### src/rtl/fetch_unit.sv
// Instruction fetch stage: owns the PC, pairs each registered-memory word with
// its address, and supports stall hold-over, redirect squash and fetch counting.
module fetch_unit #(
  parameter logic [31:0] RESET_PC = 32'h0000_0000
) (
  input  logic        clk,
  input  logic        rst,
  input  logic        stall,
  input  logic        redirect_valid,
  input  logic [31:0] redirect_pc,
  output logic [31:0] imem_pc,
  input  logic [31:0] imem_instr,
  output logic        if_valid,
  output logic [31:0] if_pc,
  output logic [31:0] if_pc_plus4,
  output logic [31:0] if_instr,
  output logic [31:0] fetch_count
);

  logic [31:0] pc_reg_q, pc_reg_d;
  logic [31:0] pc_d1_q, pc_d1_d;
  logic        valid_d1_q, valid_d1_d;
  logic        held_q, held_d;
  logic [31:0] hold_instr_q, hold_instr_d;
  logic [31:0] fetch_count_q, fetch_count_d;
  logic        accept;

  assign accept = valid_d1_q & ~stall;

  always_comb begin
    pc_reg_d      = pc_reg_q;
    pc_d1_d       = pc_d1_q;
    valid_d1_d    = valid_d1_q;
    held_d        = held_q;
    hold_instr_d  = hold_instr_q;
    fetch_count_d = fetch_count_q;
    if (redirect_valid) begin
      // Redirect beats stall: the in-flight word is dropped, the delivered one may still retire.
      pc_reg_d      = {redirect_pc[31:2], 2'b00};
      valid_d1_d    = 1'b0;
      held_d        = 1'b0;
      fetch_count_d = fetch_count_q + {31'd0, accept};
    end else if (stall) begin
      // Memory keeps re-reading pc_reg while stalled, so capture the delivered word once.
      if (!held_q) begin
        hold_instr_d = imem_instr;
        held_d       = 1'b1;
      end
    end else begin
      pc_d1_d       = pc_reg_q;
      valid_d1_d    = 1'b1;
      pc_reg_d      = pc_reg_q + 32'd4;
      held_d        = 1'b0;
      fetch_count_d = fetch_count_q + {31'd0, valid_d1_q};
    end
  end

  always_ff @(posedge clk) begin
    if (!rst) begin
      pc_reg_q      <= RESET_PC;
      pc_d1_q       <= 32'd0;
      valid_d1_q    <= 1'b0;
      held_q        <= 1'b0;
      hold_instr_q  <= 32'd0;
      fetch_count_q <= 32'd0;
    end else begin
      pc_reg_q      <= pc_reg_d;
      pc_d1_q       <= pc_d1_d;
      valid_d1_q    <= valid_d1_d;
      held_q        <= held_d;
      hold_instr_q  <= hold_instr_d;
      fetch_count_q <= fetch_count_d;
    end
  end

  assign imem_pc     = pc_reg_q;
  assign if_valid    = valid_d1_q;
  assign if_pc       = pc_d1_q;
  assign if_pc_plus4 = pc_d1_q + 32'd4;
  assign if_instr    = valid_d1_q ? (held_q ? hold_instr_q : imem_instr) : 32'd0;
  assign fetch_count = fetch_count_q;

endmodule
### config.mk
export PLATFORM = asap7
export DESIGN_NAME = fetch_unit
export DESIGN_NICKNAME = d
export VERILOG_FILES = /design/src/rtl/fetch_unit.sv
export SDC_FILE = /design/constraint.sdc
export NUM_CORES = 1
export LEC_CHECK = 0
export BUFFER_PORTS_ARGS = -buffer_cell BUFx2_ASAP7_75t_R
export CAP_MARGIN = 20
export CORE_MARGIN = 0.75
export CORE_UTILIZATION = 48
export CORNER = BC
export DETAILED_ROUTE_END_ITERATION = 6
export PLACE_DENSITY = 0.72
export SLEW_MARGIN = 15
export SYNTH_ARGS = -nofsm -noshare
export SYNTH_HDL_FRONTEND = slang
export SYNTH_SLANG_ARGS = --single-unit
### constraint.sdc
# times in ps, capacitances in fF
create_clock -name clk -period 460 [get_ports clk]
set_clock_uncertainty 20 [all_clocks]
set_input_delay 46 -clock clk [delete_from_list [all_inputs] [get_ports clk]]
set_output_delay 46 -clock clk [all_outputs]
set_load 1 [all_outputs]
# == After elaboration in Yosys (flattened, before gate mapping) ==
# Index checks and enable logic that the tools add are counted.
# word_totals
reg_bits,130
input_bits,68
output_inout_bits,161
elab_cells,26
# classes
add_sub_neg,4
eq_ne,1
muxes,7
bitwise_logic,4
n_reduce_logical,3
# op_table
operator,count
two-way mux 32 bit,6
adder 32 x 1 -> 32 bit,2
adder 32 x 3 -> 32 bit (second input constant),2
AND reduction 2 bit,2
NOT 1 bit,3
inequality test 2 x 1 -> 1 bit (second input constant),1
OR reduction 2 bit,1
AND 1 bit,1
two-way mux 1 bit,1

# == Longest topological paths before layout ==
# Gate-level depths: netlist (run 1).
# logic_depth
word_depth,4
mapped_depth,7
ltp_nobuf,5

# == Worst setup path before layout (run 1) ==
# Ideal clock, no wire load.
# synth_timing
path_kind,register -> output
startpoint,register pc_d1_q[2] (netlist: if_pc[2])
endpoint,output if_pc_plus4[27]
t_arrival_ps,239.3
required_ps,394.0
setup_slack_ps,154.7
stages_incl_launch_ff,8
path_cell_list,DFFHQNx1 -> OR5x1 -> OR5x1 -> BUFx3 -> OR4x2 -> BUFx6f -> OR5x1 -> XNOR2x1
# synth_between
elab_chain_len,1
# synth_rtl
element,line,text
from (decl),21,"logic [31:0] pc_d1_q, pc_d1_d;"
from (signal assigned),68,pc_d1_q <= pc_d1_d;
adder 32 x 3 -> 32 bit,79,assign if_pc_plus4 = pc_d1_q + 32'd4;
to (decl),15,"output logic [31:0] if_pc_plus4,"
# Every way passes these cells.

# == Worst setup path in the final report (run 1) ==
# Same ends and word-level chain as after synthesis.

==> results of run 1 <==
## power breakdown
group          total (mW)  internal, mW  switching (mW)
Combinational       0.170        0.0981          0.0718
Clock               0.511         0.319           0.192
Sequential          0.461         0.438          0.0232
Total                1.14         0.855           0.287
## what timing repair did
| action | CTS | global route |
|---|---|---|
| hold endpoints to repair | 59 | 2 |
| setup buffers | 0 | 0 |
| hold buffers | 101 | 2 |
## how the worst min path moves through the flow
| stage | slack [ps] | start | endpoint |
|---|---|---|---|
| after CTS | 0.3 | redirect_pc[20] | imem_pc[20] |
| after floorplan | 18 | fetch_count[20] | fetch_count[20] |
| after global placement | 19 | fetch_count[20] | fetch_count[20] |
| after detailed placement | 19 | fetch_count[20] | fetch_count[20] |
| final | 2 | redirect_pc[20] | imem_pc[20] |
| after global routing | 0.3 | redirect_pc[20] | imem_pc[20] |
## sequential cells by signal, summed over array words and instances, names as in the netlist
name          flops
if_valid          1
fetch_count      32
held_q            1
hold_instr_q     32
imem_pc          30
if_pc            30
## worst min-delay path: stages
cell,delay (ps)
BUFx2,11
BUFx2,12
AND2x2,12
AO32x1,13
## area by class of cell
class / instances / area, sq um / area share
multi-input combinational: 509 / 53.7 / 0.420
sequential: 126 / 36.7 / 0.287
timing repair buffer: 326 / 23.9 / 0.186
clock buffer: 23 / 5.03 / 0.0393
inverter: 102 / 4.48 / 0.0350
tap: 106 / 3.09 / 0.0241
clock inverter: 9 / 0.787 / 0.00615
tie: 6 / 0.262 / 0.00205
## logic make-up (layout without fill, tap and decap cells)
kind of cell / Yosys count / in the layout / synth area share
buffers and inverters: 167 / 460 / 0.0931
XOR/XNOR: 34 / 34 / 0.0554
AND/OR/NAND/NOR: 293 / 293 / 0.271
flip-flops: 126 / 126 / 0.368
other: 1 / 6 / 0.000438
AO/OA/AOI/OAI: 182 / 182 / 0.212
## cell usage in the layout, fill, tap and decap left out, types with 16 or more instances in the layout
| master | netlist | final |
|---|---|---|
| OR4x1 | 28 | 28 |
| AND3x1 | 37 | 37 |
| XNOR2x2 | 28 | 28 |
| OA21x2 | 24 | 24 |
| NAND2x1 | 111 | 111 |
| OA211x2 | 102 | 102 |
| OR3x1 | 29 | 28 |
| INVx1 | 102 | 101 |
| AND2x2 | 30 | 30 |
| BUFx2 | 63 | 323 |
| BUFx10 | 0 | 16 |
| DFFHQNx1 | 126 | 126 |
| OR2x2 | 20 | 20 |
| OAI21x1 | 22 | 22 |
## layer usage
| metal | track usage | vias to the layer above | wire, um |
|---|---|---|---|
| M1 | - | 3307 | - |
| M2 | 0.246 | 4408 | 874 |
| M3 | 0.213 | 497 | 1080 |
| M4 | 0.0390 | 136 | 221 |
| M5 | 0.0310 | 0 | 90 |
| M6 | 0 | 0 | 0 |
| M7 | 0 | - | 0 |
## metrics by stage
stage	hold WS, ps	util	power, mW	std cells
global route	0.321	0.623	1.17	1207
CTS	0.258	0.622	1.14	1205
finish	1.55	0.623	1.14	1207
detailed placement	19.0	0.558	0.622	1072
global placement	18.8	0.558	0.621	1072
floorplan	17.6	-	0.575	808
==> reports/qor.csv, run 1 <==
stage,metric,value,unit
sta,setup_ws,64.0,ps
critical_path,slowest_stage,OR5x1,
detailed_routing,via_per_inst,6.92,
global_routing,first_global_vias,7827,
synthesis,syn_avg_cell_area,0.124,sq um
clock_tree,clk_latency,62,ps
detailed_routing,num_vias,8348,
layout,drive_gt1_frac,0.522,
synthesis,yosys_warnings,1,
clock_tree,clkTransAtPathRegs,12,ps
critical_path,startpoint,if_pc[2],
critical_path,crit_type,flop to output port,
clock_tree,cts.sinks,126,
critical_path,critPathBufInv,1,
die,ios,229,
sta,setup_violations,0,
critical_path,critPathMaxFanout,11,
clock_tree,htreeDepth,4,
synthesis,synth_flop_cell,DFFHQNx1,
run,cap_viol_max_count,0,
critical_path,critPathMaxStageDelay,53,ps
layout,syn_to_final_growth,28.3,%
critical_path,start_kind,flop,
clock_tree,clockRootBuffer,BUFx4,
critical_path,critical-path-top-delay-family,simple AND/OR/NAND/NOR gates,
global_routing,grt_start_max_net_pins,72,
critical_path,arrival,330,ps
worst_hold_path,holdPathStages,4,
die,rows,53,
clock_tree,cts_buffers,17,
sta,rsz0062_at_grt,no,
synthesis,synth_most_common_cell,DFFHQNx1,
critical_path,crit_path_cell_trace,OR5x1 -> OR5x1 -> OR4x2 -> OR5x1 -> XNOR2x1 -> BUFx2,
sta,slew_headroom,0.303,
critical_path,r2r-start,fetch_count[1],
synthesis,async_reset_ff_frac,0,
die,core,206,sq um
clock_tree,cts.path.max_buffers,2,
critical_path,crit_end,if_pc_plus4[27],
place,pre_cts_slack,129,ps
place,hpwlAfterDp,1540,um
power_and_ir_drop,powerDensity,8920,nW/um^2
synthesis,yosys_register_bits,126,
power_and_ir_drop,p_leak,83.3,nW
sta,finalCritPeriodShare,0.861,
sta,fmaxAchievable,2530,MHz
synthesis,ys_seq_area_frac,0.368,
layout,final_cell_area,128,sq um
status,status,"finished, final reports clean",
synthesis,yosys-top-cells-area,"DFFHQNx1 (37%), OA211x2 (12%), NAND2x1 (9.7%)",
critical_path,required,394,ps
sta,fin_crit,396,ps
place,port_buffers,220,
critical_path,critical_path_depth,6,
detailed_routing,dr.pass1.iters,4,
critical_path,rr_worst_depth,5,
detailed_routing,remaining_drc_errors,0,
die,die_w,15.9,um
worst_hold_path,hold_class,input pin to flop,
clock_tree,cts-resized-gates,0,
die,dieArea,253,sq um
sta,drv_slew,0,
place,routabilityCongestion,0.534,
die,die_height,15.9,um
critical_path,critPathCaptureType,output port,
layout,nets,1156,
synthesis,synth.distinct_cells,33,
die,initial_core_util,0.486,
layout,antenna_cells,0,
clock_tree,tritoncts,built,
critical_path,path_common_cell,OR5x1,
synthesis,synth_common_cells,"DFFHQNx1 (126), NAND2x1 (111), INVx1 (102), OA211x2 (102), BUFx2 (63)",
detailed_routing,wl_per_cell,1.88,um
synthesis,netlist.area_leader.share,0.368,
sta,hold_viol,0,
place,postPlaceCellArea,115,sq um
global_routing,track_usage,0.108,
detailed_routing,drtIter0Drc,252,
detailed_routing,wl,2270,um
critical_path,regToRegEndpoint,fetch_count[19],
layout,fillers,1087,
global_routing,grt-ovfl-total,0,
sta,tightest_slew,223,ps
sta,tns,0,ps
global_routing,grt_pass1_wl,3590,um
synthesis,synth_top_cell_by_area,DFFHQNx1,
power_and_ir_drop,peakVddDrop,3.37,mV
critical_path,rrSetupSlack,186,ps
synthesis,synth_cells,803,
detailed_routing,postRouteAntennaNets,0,
synthesis,syn_area,99.8,sq um
Note: power is estimated with default switching activity, not from simulation.
==> run 2, diff against run 1 <==
- ABC_AREA: unset -> 1
- PLACE_DENSITY: 0.72 -> 0.71
==> run 2 against run 1 <==
  * Core utilization down 1.8 points
  * Combinational power up 14%
  * Sequential power down 0.9%
  * Worst setup slack better by 49 ps
  * Routed wire length up 16%
  * Critical path depth down 2
  * Synthesized cell count up 23%
  * Via count up 9.9%
  * Worst hold slack better by 0.22 ps
  * Design area up 13%
  * Non-clock buffer count down 25
  * Critical endpoint is now if_instr[4]
==> reports/qor.csv, run 2 <==
stage,metric,value,unit,change
global_routing,first_global_vias,8595,,was 7827
clock_tree,cts_setup_buffers,0,,unchanged
layout,antenna_cells,0,,unchanged
synthesis,yosys-top-cells-area,"DFFHQNx1 (31%), NOR2x1 (8.5%), AOI21x1 (8.3%)",,"was DFFHQNx1 (37%), OA211x2 (12%), NAND2x1 (9.7%)"
status,status,"finished, final reports clean",,unchanged
synthesis,netlist.area_leader.share,0.314,,was 0.368
critical_path,crit_type,flop to output port,,unchanged
synthesis,async_reset_ff_frac,0,,unchanged
layout,final_cell_area,145,sq um,was 128 sq um
layout,stdcell_count,1382,,was 1207
place,postPlaceCellArea,133,sq um,was 115 sq um
die,rows,57,,was 53
die,die_height,17.1,um,was 15.9 um
sta,rsz0062_at_grt,no,,unchanged
sta,timing.hold.ws,1.76,ps,was 1.55 ps
power_and_ir_drop,finalPower,1.15,mW,was 1.14 mW
critical_path,arrival,281,ps,was 330 ps
critical_path,critPathMaxStageDelay,112,ps,was 53 ps
synthesis,synth_cells,985,,was 803
critical_path,critPathCaptureType,output port,,unchanged
layout,mostFrequentLayoutCell,BUFx2,,unchanged
layout,drive_gt1_frac,0.430,,was 0.522
clock_tree,clkTransAtPathRegs,13,ps,was 12 ps
run,cap_viol_max_count,0,,unchanged
layout,nets,1323,,was 1156
clock_tree,clockRootBuffer,BUFx4,,unchanged
synthesis,syn_area,117,sq um,was 99.8 sq um
global_routing,track_usage,0.109,,was 0.108
clock_tree,cts-resized-gates,0,,unchanged
detailed_routing,dr.pass1.iters,4,,unchanged
layout,fin_util,0.605,,was 0.623
clock_tree,cts_buffers,17,,unchanged
sta,setup_ws,113,ps,was 64.0 ps
place,placed_cells,1275,,was 1072
die,core,239,sq um,was 206 sq um
critical_path,critPathMaxFanout,64,,was 11
synthesis,synth_flop_cell,DFFHQNx1,,unchanged
detailed_routing,wl,2640,um,was 2270 um
synthesis,synth_most_common_cell,INVx1,,was DFFHQNx1
worst_hold_path,min-delay-start,imem_instr[27],,was redirect_pc[20]
global_routing,grt_pass1_wl,4200,um,was 3590 um
clock_tree,tritoncts,built,,unchanged
place,pre_cts_slack,164,ps,was 129 ps
synthesis,ys_seq_area_frac,0.314,,was 0.368
clock_tree,cts.path.max_buffers,2,,unchanged
detailed_routing,wl_per_cell,1.91,um,was 1.88 um
critical_path,crit_end,if_instr[4],,was if_pc_plus4[27]
sta,finalCritPeriodShare,0.754,,was 0.861
power_and_ir_drop,internal_power,822,uW,was 855 uW
die,die_w,17.1,um,was 15.9 um
power_and_ir_drop,p_leak,85.4,nW,was 83.3 nW
sta,hold_viol,0,,unchanged
place,port_buffers,220,,unchanged
sta,fin_crit,347,ps,was 396 ps
detailed_routing,drtIter0Drc,134,,was 252
power_and_ir_drop,pwr-share-comb,0.168,,was 0.149
critical_path,crit_path_cell_trace,NAND2x1 -> OA21x2 -> NOR2x1 -> BUFx2,,was OR5x1 -> OR5x1 -> OR4x2 -> OR5x1 -> XNOR2x1 -> BUFx2
critical_path,rrSetupSlack,219,ps,was 186 ps
die,initial_core_util,0.488,,was 0.486
global_routing,grt-ovfl-total,0,,unchanged
layout,layout_common_cells,"BUFx2 (295), INVx1 (127), DFFHQNx1 (125)",,"was BUFx2 (323), DFFHQNx1 (126), NAND2x1 (111)"
synthesis,yosys_warnings,1,,unchanged
sta,tightest_slew,221,ps,was 223 ps
power_and_ir_drop,pwr-share-seq,0.397,,was 0.404
power_and_ir_drop,p_switching,329,uW,was 287 uW
sta,slew_headroom,0.311,,was 0.303
sta,fmaxAchievable,2880,MHz,was 2530 MHz
critical_path,rr_worst_depth,8,,was 5
power_and_ir_drop,powerDensity,7950,nW/um^2,was 8920 nW/um^2
critical_path,slowest_stage,DFFHQNx2,,was OR5x1
detailed_routing,postRouteAntennaNets,0,,unchanged
detailed_routing,via_per_inst,6.64,,was 6.92
detailed_routing,remaining_drc_errors,0,,unchanged
worst_hold_path,hold_class,input pin to flop,,unchanged
power_and_ir_drop,peakVddDrop,2.77,mV,was 3.37 mV
sta,setup_violations,0,,unchanged
critical_path,start_kind,flop,,unchanged
synthesis,synth.distinct_cells,33,,unchanged
place,hpwlAfterDp,1920,um,was 1540 um
critical_path,startpoint,held_q,,was if_pc[2]
die,dieArea,292,sq um,was 253 sq um
synthesis,synth_common_cells,"INVx1 (128), DFFHQNx1 (126), NOR2x1 (114)",,"was DFFHQNx1 (126), NAND2x1 (111), INVx1 (102), OA211x2 (102), BUFx2 (63)"
sta,drv_slew,0,,unchanged
critical_path,regToRegEndpoint,fetch_count[13],,was fetch_count[19]
clock_tree,cts.sinks,126,,unchanged
synthesis,synth_top_cell_by_area,DFFHQNx1,,unchanged
clock_tree,clk_latency,63,ps,was 62 ps
place,routabilityCongestion,0.563,,was 0.534
power_and_ir_drop,p_clk_frac,0.436,,was 0.448
critical_path,r2r-start,if_valid,,was fetch_count[1]
clock_tree,htreeDepth,4,,unchanged
synthesis,yosys_register_bits,126,,unchanged
synthesis,syn_avg_cell_area,0.119,sq um,was 0.124 sq um
die,ios,229,,unchanged
critical_path,required,394,ps,about the same
power_and_ir_drop,swShare,0.286,,was 0.251
layout,syn_to_final_growth,23.9,%,was 28.3%
sta,tns,0,ps,unchanged
global_routing,grt_start_max_net_pins,67,,was 72
detailed_routing,num_vias,9177,,was 8348
==> run 2: cell count changes in the layout (fill, tap and decap cells not counted), moves of 16 or more <==
| cell | previous run | this run |
|---|---|---|
| AOI21x1 | 3 | 83 |
| AO21x1 | 12 | 55 |
| BUFx2 | 323 | 295 |
| OR3x1 | 28 | 1 |
| XOR2x2 | 1 | 24 |
| OA211x2 | 102 | 16 |
| OA21x2 | 24 | 84 |
| OR4x1 | 28 | 5 |
| INVx1 | 101 | 127 |
| AO22x1 | 0 | 19 |
| OR2x2 | 20 | 2 |
| NAND2x2 | 0 | 16 |
| XNOR2x2 | 28 | 0 |
| NOR2x1 | 9 | 114 |
==> run 2: cell families after synthesis <==
group | after synthesis | synth area share
and+or+nand+nor | 365 | 0.304
other | 1 | 0.000374
DFF | 126 | 0.314
xor gates and xnor gates | 24 | 0.0329
AOI/OAI and AO/OA | 278 | 0.258
buffers and inverters | 191 | 0.0896
==> run 2: cell type report <==
type	instances	area, sq um
Fill cell	1331	94.6
Multi-Input combinational cell	667	69.6
Sequential cell	126	36.8
Timing Repair Buffer	301	22.0
Inverter	136	6.14
Clock buffer	19	4.24
Tap cell	114	3.32
Clock inverter	13	2.46
Tie cell	6	0.262
==> run 2: repair_timing <==
action | 4_1_cts | 5_1_grt
hold buffers | 72 | 3
endpoints found under the hold margin | 62 | 3
endpoints found under the setup margin | 0 | 0
==> run 2: how the worst min path moves through the flow <==
stage | to | slack, ps | cells past startpoint
after global routing | imem_pc[30] | 0.04 | 5
after detailed placement | fetch_count[30] | 16 | 1
after floorplan | fetch_count[26] | 15 | 1
after global placement | fetch_count[26] | 16 | 1
after CTS | imem_pc[23] | 0.03 | 5
final | hold_instr_q[27] | 2 | 5
==> run 2: layer usage <==
layer,global-route usage,share of wire,wire length (um)
M7,0,0,0
M6,0,0,0
M5,0.0256,0.027,72
M4,0.0291,0.092,243
M3,0.203,0.45,1190
M2,0.275,0.43,1130
==> run 2: power by group through the flow <==
stage,Combinational [mW],Sequential [mW],Clock [mW]
2_1_floorplan,0.134,0.465,0
3_3_place_gp,0.178,0.469,0
3_5_place_dp,0.179,0.469,0
4_1_cts,0.193,0.457,0.505
5_1_grt,0.202,0.458,0.518
6_report,0.193,0.457,0.501
==> run 2: worst max-delay path, delay by kind of cell (launching register included) <==
family / cells / cell delay (ps)
buf+inv: 1 / 19
simple gates: 2 / 44
compound gates: 1 / 23
flops: 1 / 112
==> run 3, diff against run 2 <==
- clock period: 460 -> 334 ps (I/O delays scaled with it)
==> run 3 against run 2 <==
  * Worst setup slack got worse by 100 ps
  * Clock power increased by 49%
  * Final cell count up 6.2%
  * Worst hold slack better by 0.27 ps
  * Global-route usage rose by 0.37 points
  * Core utilization rose by 2.4 points
  * First-iteration DRC count is 19% lower
  * Critical path depth up 5
  * Via count up 6.0%
  * Die area unchanged
  * Total power is 44% higher
  * Critical path type unchanged
==> reports/qor.csv, run 3 (synthesis results as in run 2) <==
stage,metric,value,unit,change
status,status,"finished, final reports clean",,unchanged
layout,syn_to_final_growth,28.9,%,was 23.9%
die,core,239,sq um,unchanged
layout,drive_gt1_frac,0.466,,was 0.430
critical_path,critPathMaxStageDelay,49,ps,was 112 ps
sta,rsz0062_at_grt,no,,unchanged
run,cap_viol_max_count,0,,unchanged
layout,fillers,1294,,was 1331
clock_tree,tritoncts,built,,unchanged
critical_path,required,281,ps,was 394 ps
place,port_buffers,220,,unchanged
critical_path,start_kind,flop,,unchanged
layout,antenna_cells,0,,unchanged
critical_path,slowest_stage,DFFHQNx1,,was DFFHQNx2
sta,fin_crit,322,ps,
power_and_ir_drop,finalPower,1.66,mW,was 1.15 mW
sta,drv_slew,0,,unchanged
sta,hold_viol,0,,unchanged
detailed_routing,via_per_inst,6.63,,was 6.64
sta,tns,0,ps,unchanged
power_and_ir_drop,powerDensity,11000,nW/um^2,was 7950 nW/um^2
die,rows,57,,unchanged
worst_hold_path,hold_class,input pin to flop,,unchanged
clock_tree,cts.sinks,126,,unchanged
sta,fmaxAchievable,3100,MHz,
critical_path,arrival,269,ps,was 281 ps
clock_tree,clockRootBuffer,BUFx4,,unchanged
clock_tree,htreeDepth,4,,unchanged
clock_tree,clk_latency,63,ps,about the same
die,ios,229,,unchanged
clock_tree,cts_setup_buffers,0,,unchanged
layout,multi_input_area,69.6,sq um,unchanged
detailed_routing,remaining_drc_errors,0,,unchanged
critical_path,critPathBufInv,1,,unchanged
critical_path,crit_type,flop to output port,,unchanged
detailed_routing,wl,2720,um,was 2640 um
place,routabilityCongestion,0.563,,about the same
detailed_routing,dr.pass1.iters,4,,unchanged
detailed_routing,num_vias,9732,,was 9177
detailed_routing,wl_per_cell,1.85,um,was 1.91 um
global_routing,first_global_vias,9099,,was 8595
layout,nets,1408,,was 1323
critical_path,critical-path-top-delay-family,simple AND/OR/NAND/NOR gates,,was flip-flops
detailed_routing,wl_m3,1250,um,was 1190 um
critical_path,critPathCaptureType,output port,,unchanged
detailed_routing,dr_wl_m4,238,um,was 243 um
layout,layout_common_cells,"BUFx2 (376), INVx1 (127), DFFHQNx1 (124)",,"was BUFx2 (295), INVx1 (127), DFFHQNx1 (125)"
clock_tree,cts.path.max_buffers,2,,unchanged
sta,finalCritPeriodShare,0.965,,
power_and_ir_drop,peakVddDrop,5.80,mV,was 2.77 mV
clock_tree,clkTransAtPathRegs,12,ps,was 13 ps
die,die_w,17.1,um,unchanged
critical_path,crit_path_cell_trace,NOR2x2 -> NAND2x2 -> NOR2x1 -> NAND2x2 -> NOR2x2 -> NAND2x1 -> NOR2x1 -> XOR2x2 -> BUFx2,,was NAND2x1 -> OA21x2 -> NOR2x1 -> BUFx2
die,die_height,17.1,um,unchanged
global_routing,grt_pass1_wl,4350,um,was 4200 um
critical_path,critPathMaxFanout,5,,was 64
sta,tightest_slew,145,ps,was 221 ps
die,dieArea,292,sq um,unchanged
die,initial_core_util,0.488,,unchanged
power_and_ir_drop,p_leak,90.3,nW,was 85.4 nW
clock_tree,cts_buffers,17,,unchanged
global_routing,grt_start_max_net_pins,67,,unchanged
layout,mostFrequentLayoutCell,BUFx2,,unchanged
global_routing,track_usage,0.113,,was 0.109
detailed_routing,m2_length,1160,um,was 1130 um
global_routing,grt-ovfl-total,0,,unchanged
place,hpwlAfterDp,1940,um,was 1920 um
sta,setup_violations,0,,unchanged
sta,slew_headroom,0.546,,was 0.311
sta,timing.hold.ws,2.03,ps,was 1.76 ps
detailed_routing,postRouteAntennaNets,0,,unchanged
layout,regArea,36.8,sq um,about the same
detailed_routing,drtIter0Drc,108,,was 134
==> run 3: cell count changes in the layout (fill, tap and decap cells not counted), moves of 2 or more <==
cell	previous run	this run
INVx5	5	1
BUFx4f	0	3
BUFx3	6	8
CKINVDCx5p33	2	0
BUFx2	295	376
BUFx12	0	2
BUFx6f	0	2
CKINVDCx6p67	3	0
INVx6	2	4
==> run 3: metrics by stage <==
step | instances | cell area, sq um | setup WS, ps | util
global route | 1467 | 151 | 0.830 | 0.629
global placement | 1279 | 133 | 75.2 | 0.556
CTS | 1466 | 151 | 7.10 | 0.629
finish | 1467 | 151 | 11.7 | 0.629
floorplan | 990 | 117 | 101 | -
detailed placement | 1279 | 133 | 74.3 | 0.556
==> run 3: what timing repair did <==
item                       CTS  global route
hold buffers               155             1
setup endpoints to repair    0             1
hold endpoints to repair    65             1
resized for setup            0             1
==> run 3: metal layers <==
layer | vias up | track usage | part of all wire
M1 | 3879 | - | -
M2 | 5191 | 0.280 | 0.43
M3 | 547 | 0.212 | 0.46
M4 | 115 | 0.0338 | 0.088
M5 | 0 | 0.0245 | 0.024
M6 | 0 | 0 | 0
M7 | - | 0 | 0
==> run 3: final timing paths <==
check / depth (start not counted) / slack (ps) / start / endpoint
max: 9 / 12 / if_pc[3] / if_pc_plus4[31]
min reg2reg: 1 / 17 / fetch_count[26] / fetch_count[26]
min: 6 / 2 / imem_instr[1] / hold_instr_q[1]
max reg2reg: 8 / 100 / imem_pc[2] / imem_pc[30]
==> run 3: tightest hold or removal path: stages <==
cell and delay (ps):
BUFx2 10, BUFx2 12, BUFx2 12, NAND2x1 6
OA21x2 14, AOI21x1 7
==> run 3: area by class of cell <==
class                   count  area share
clock buffers              25      0.0365
well taps                 114      0.0221
multi-input cells         667       0.462
clock inverters             7     0.00445
tie cells                   6     0.00174
flip-flops and latches    126       0.244
repair buffers            386       0.189
inverters                 136      0.0407
==> run 3: where the power goes <==
group	switching [mW]	internal [mW]	total [mW]	leakage [nW]
clock	0.267	0.478	0.745	5.82
combinational	0.140	0.151	0.291	63.9
sequential	0.0238	0.602	0.626	20.6
total	0.431	1.23	1.66	90.3
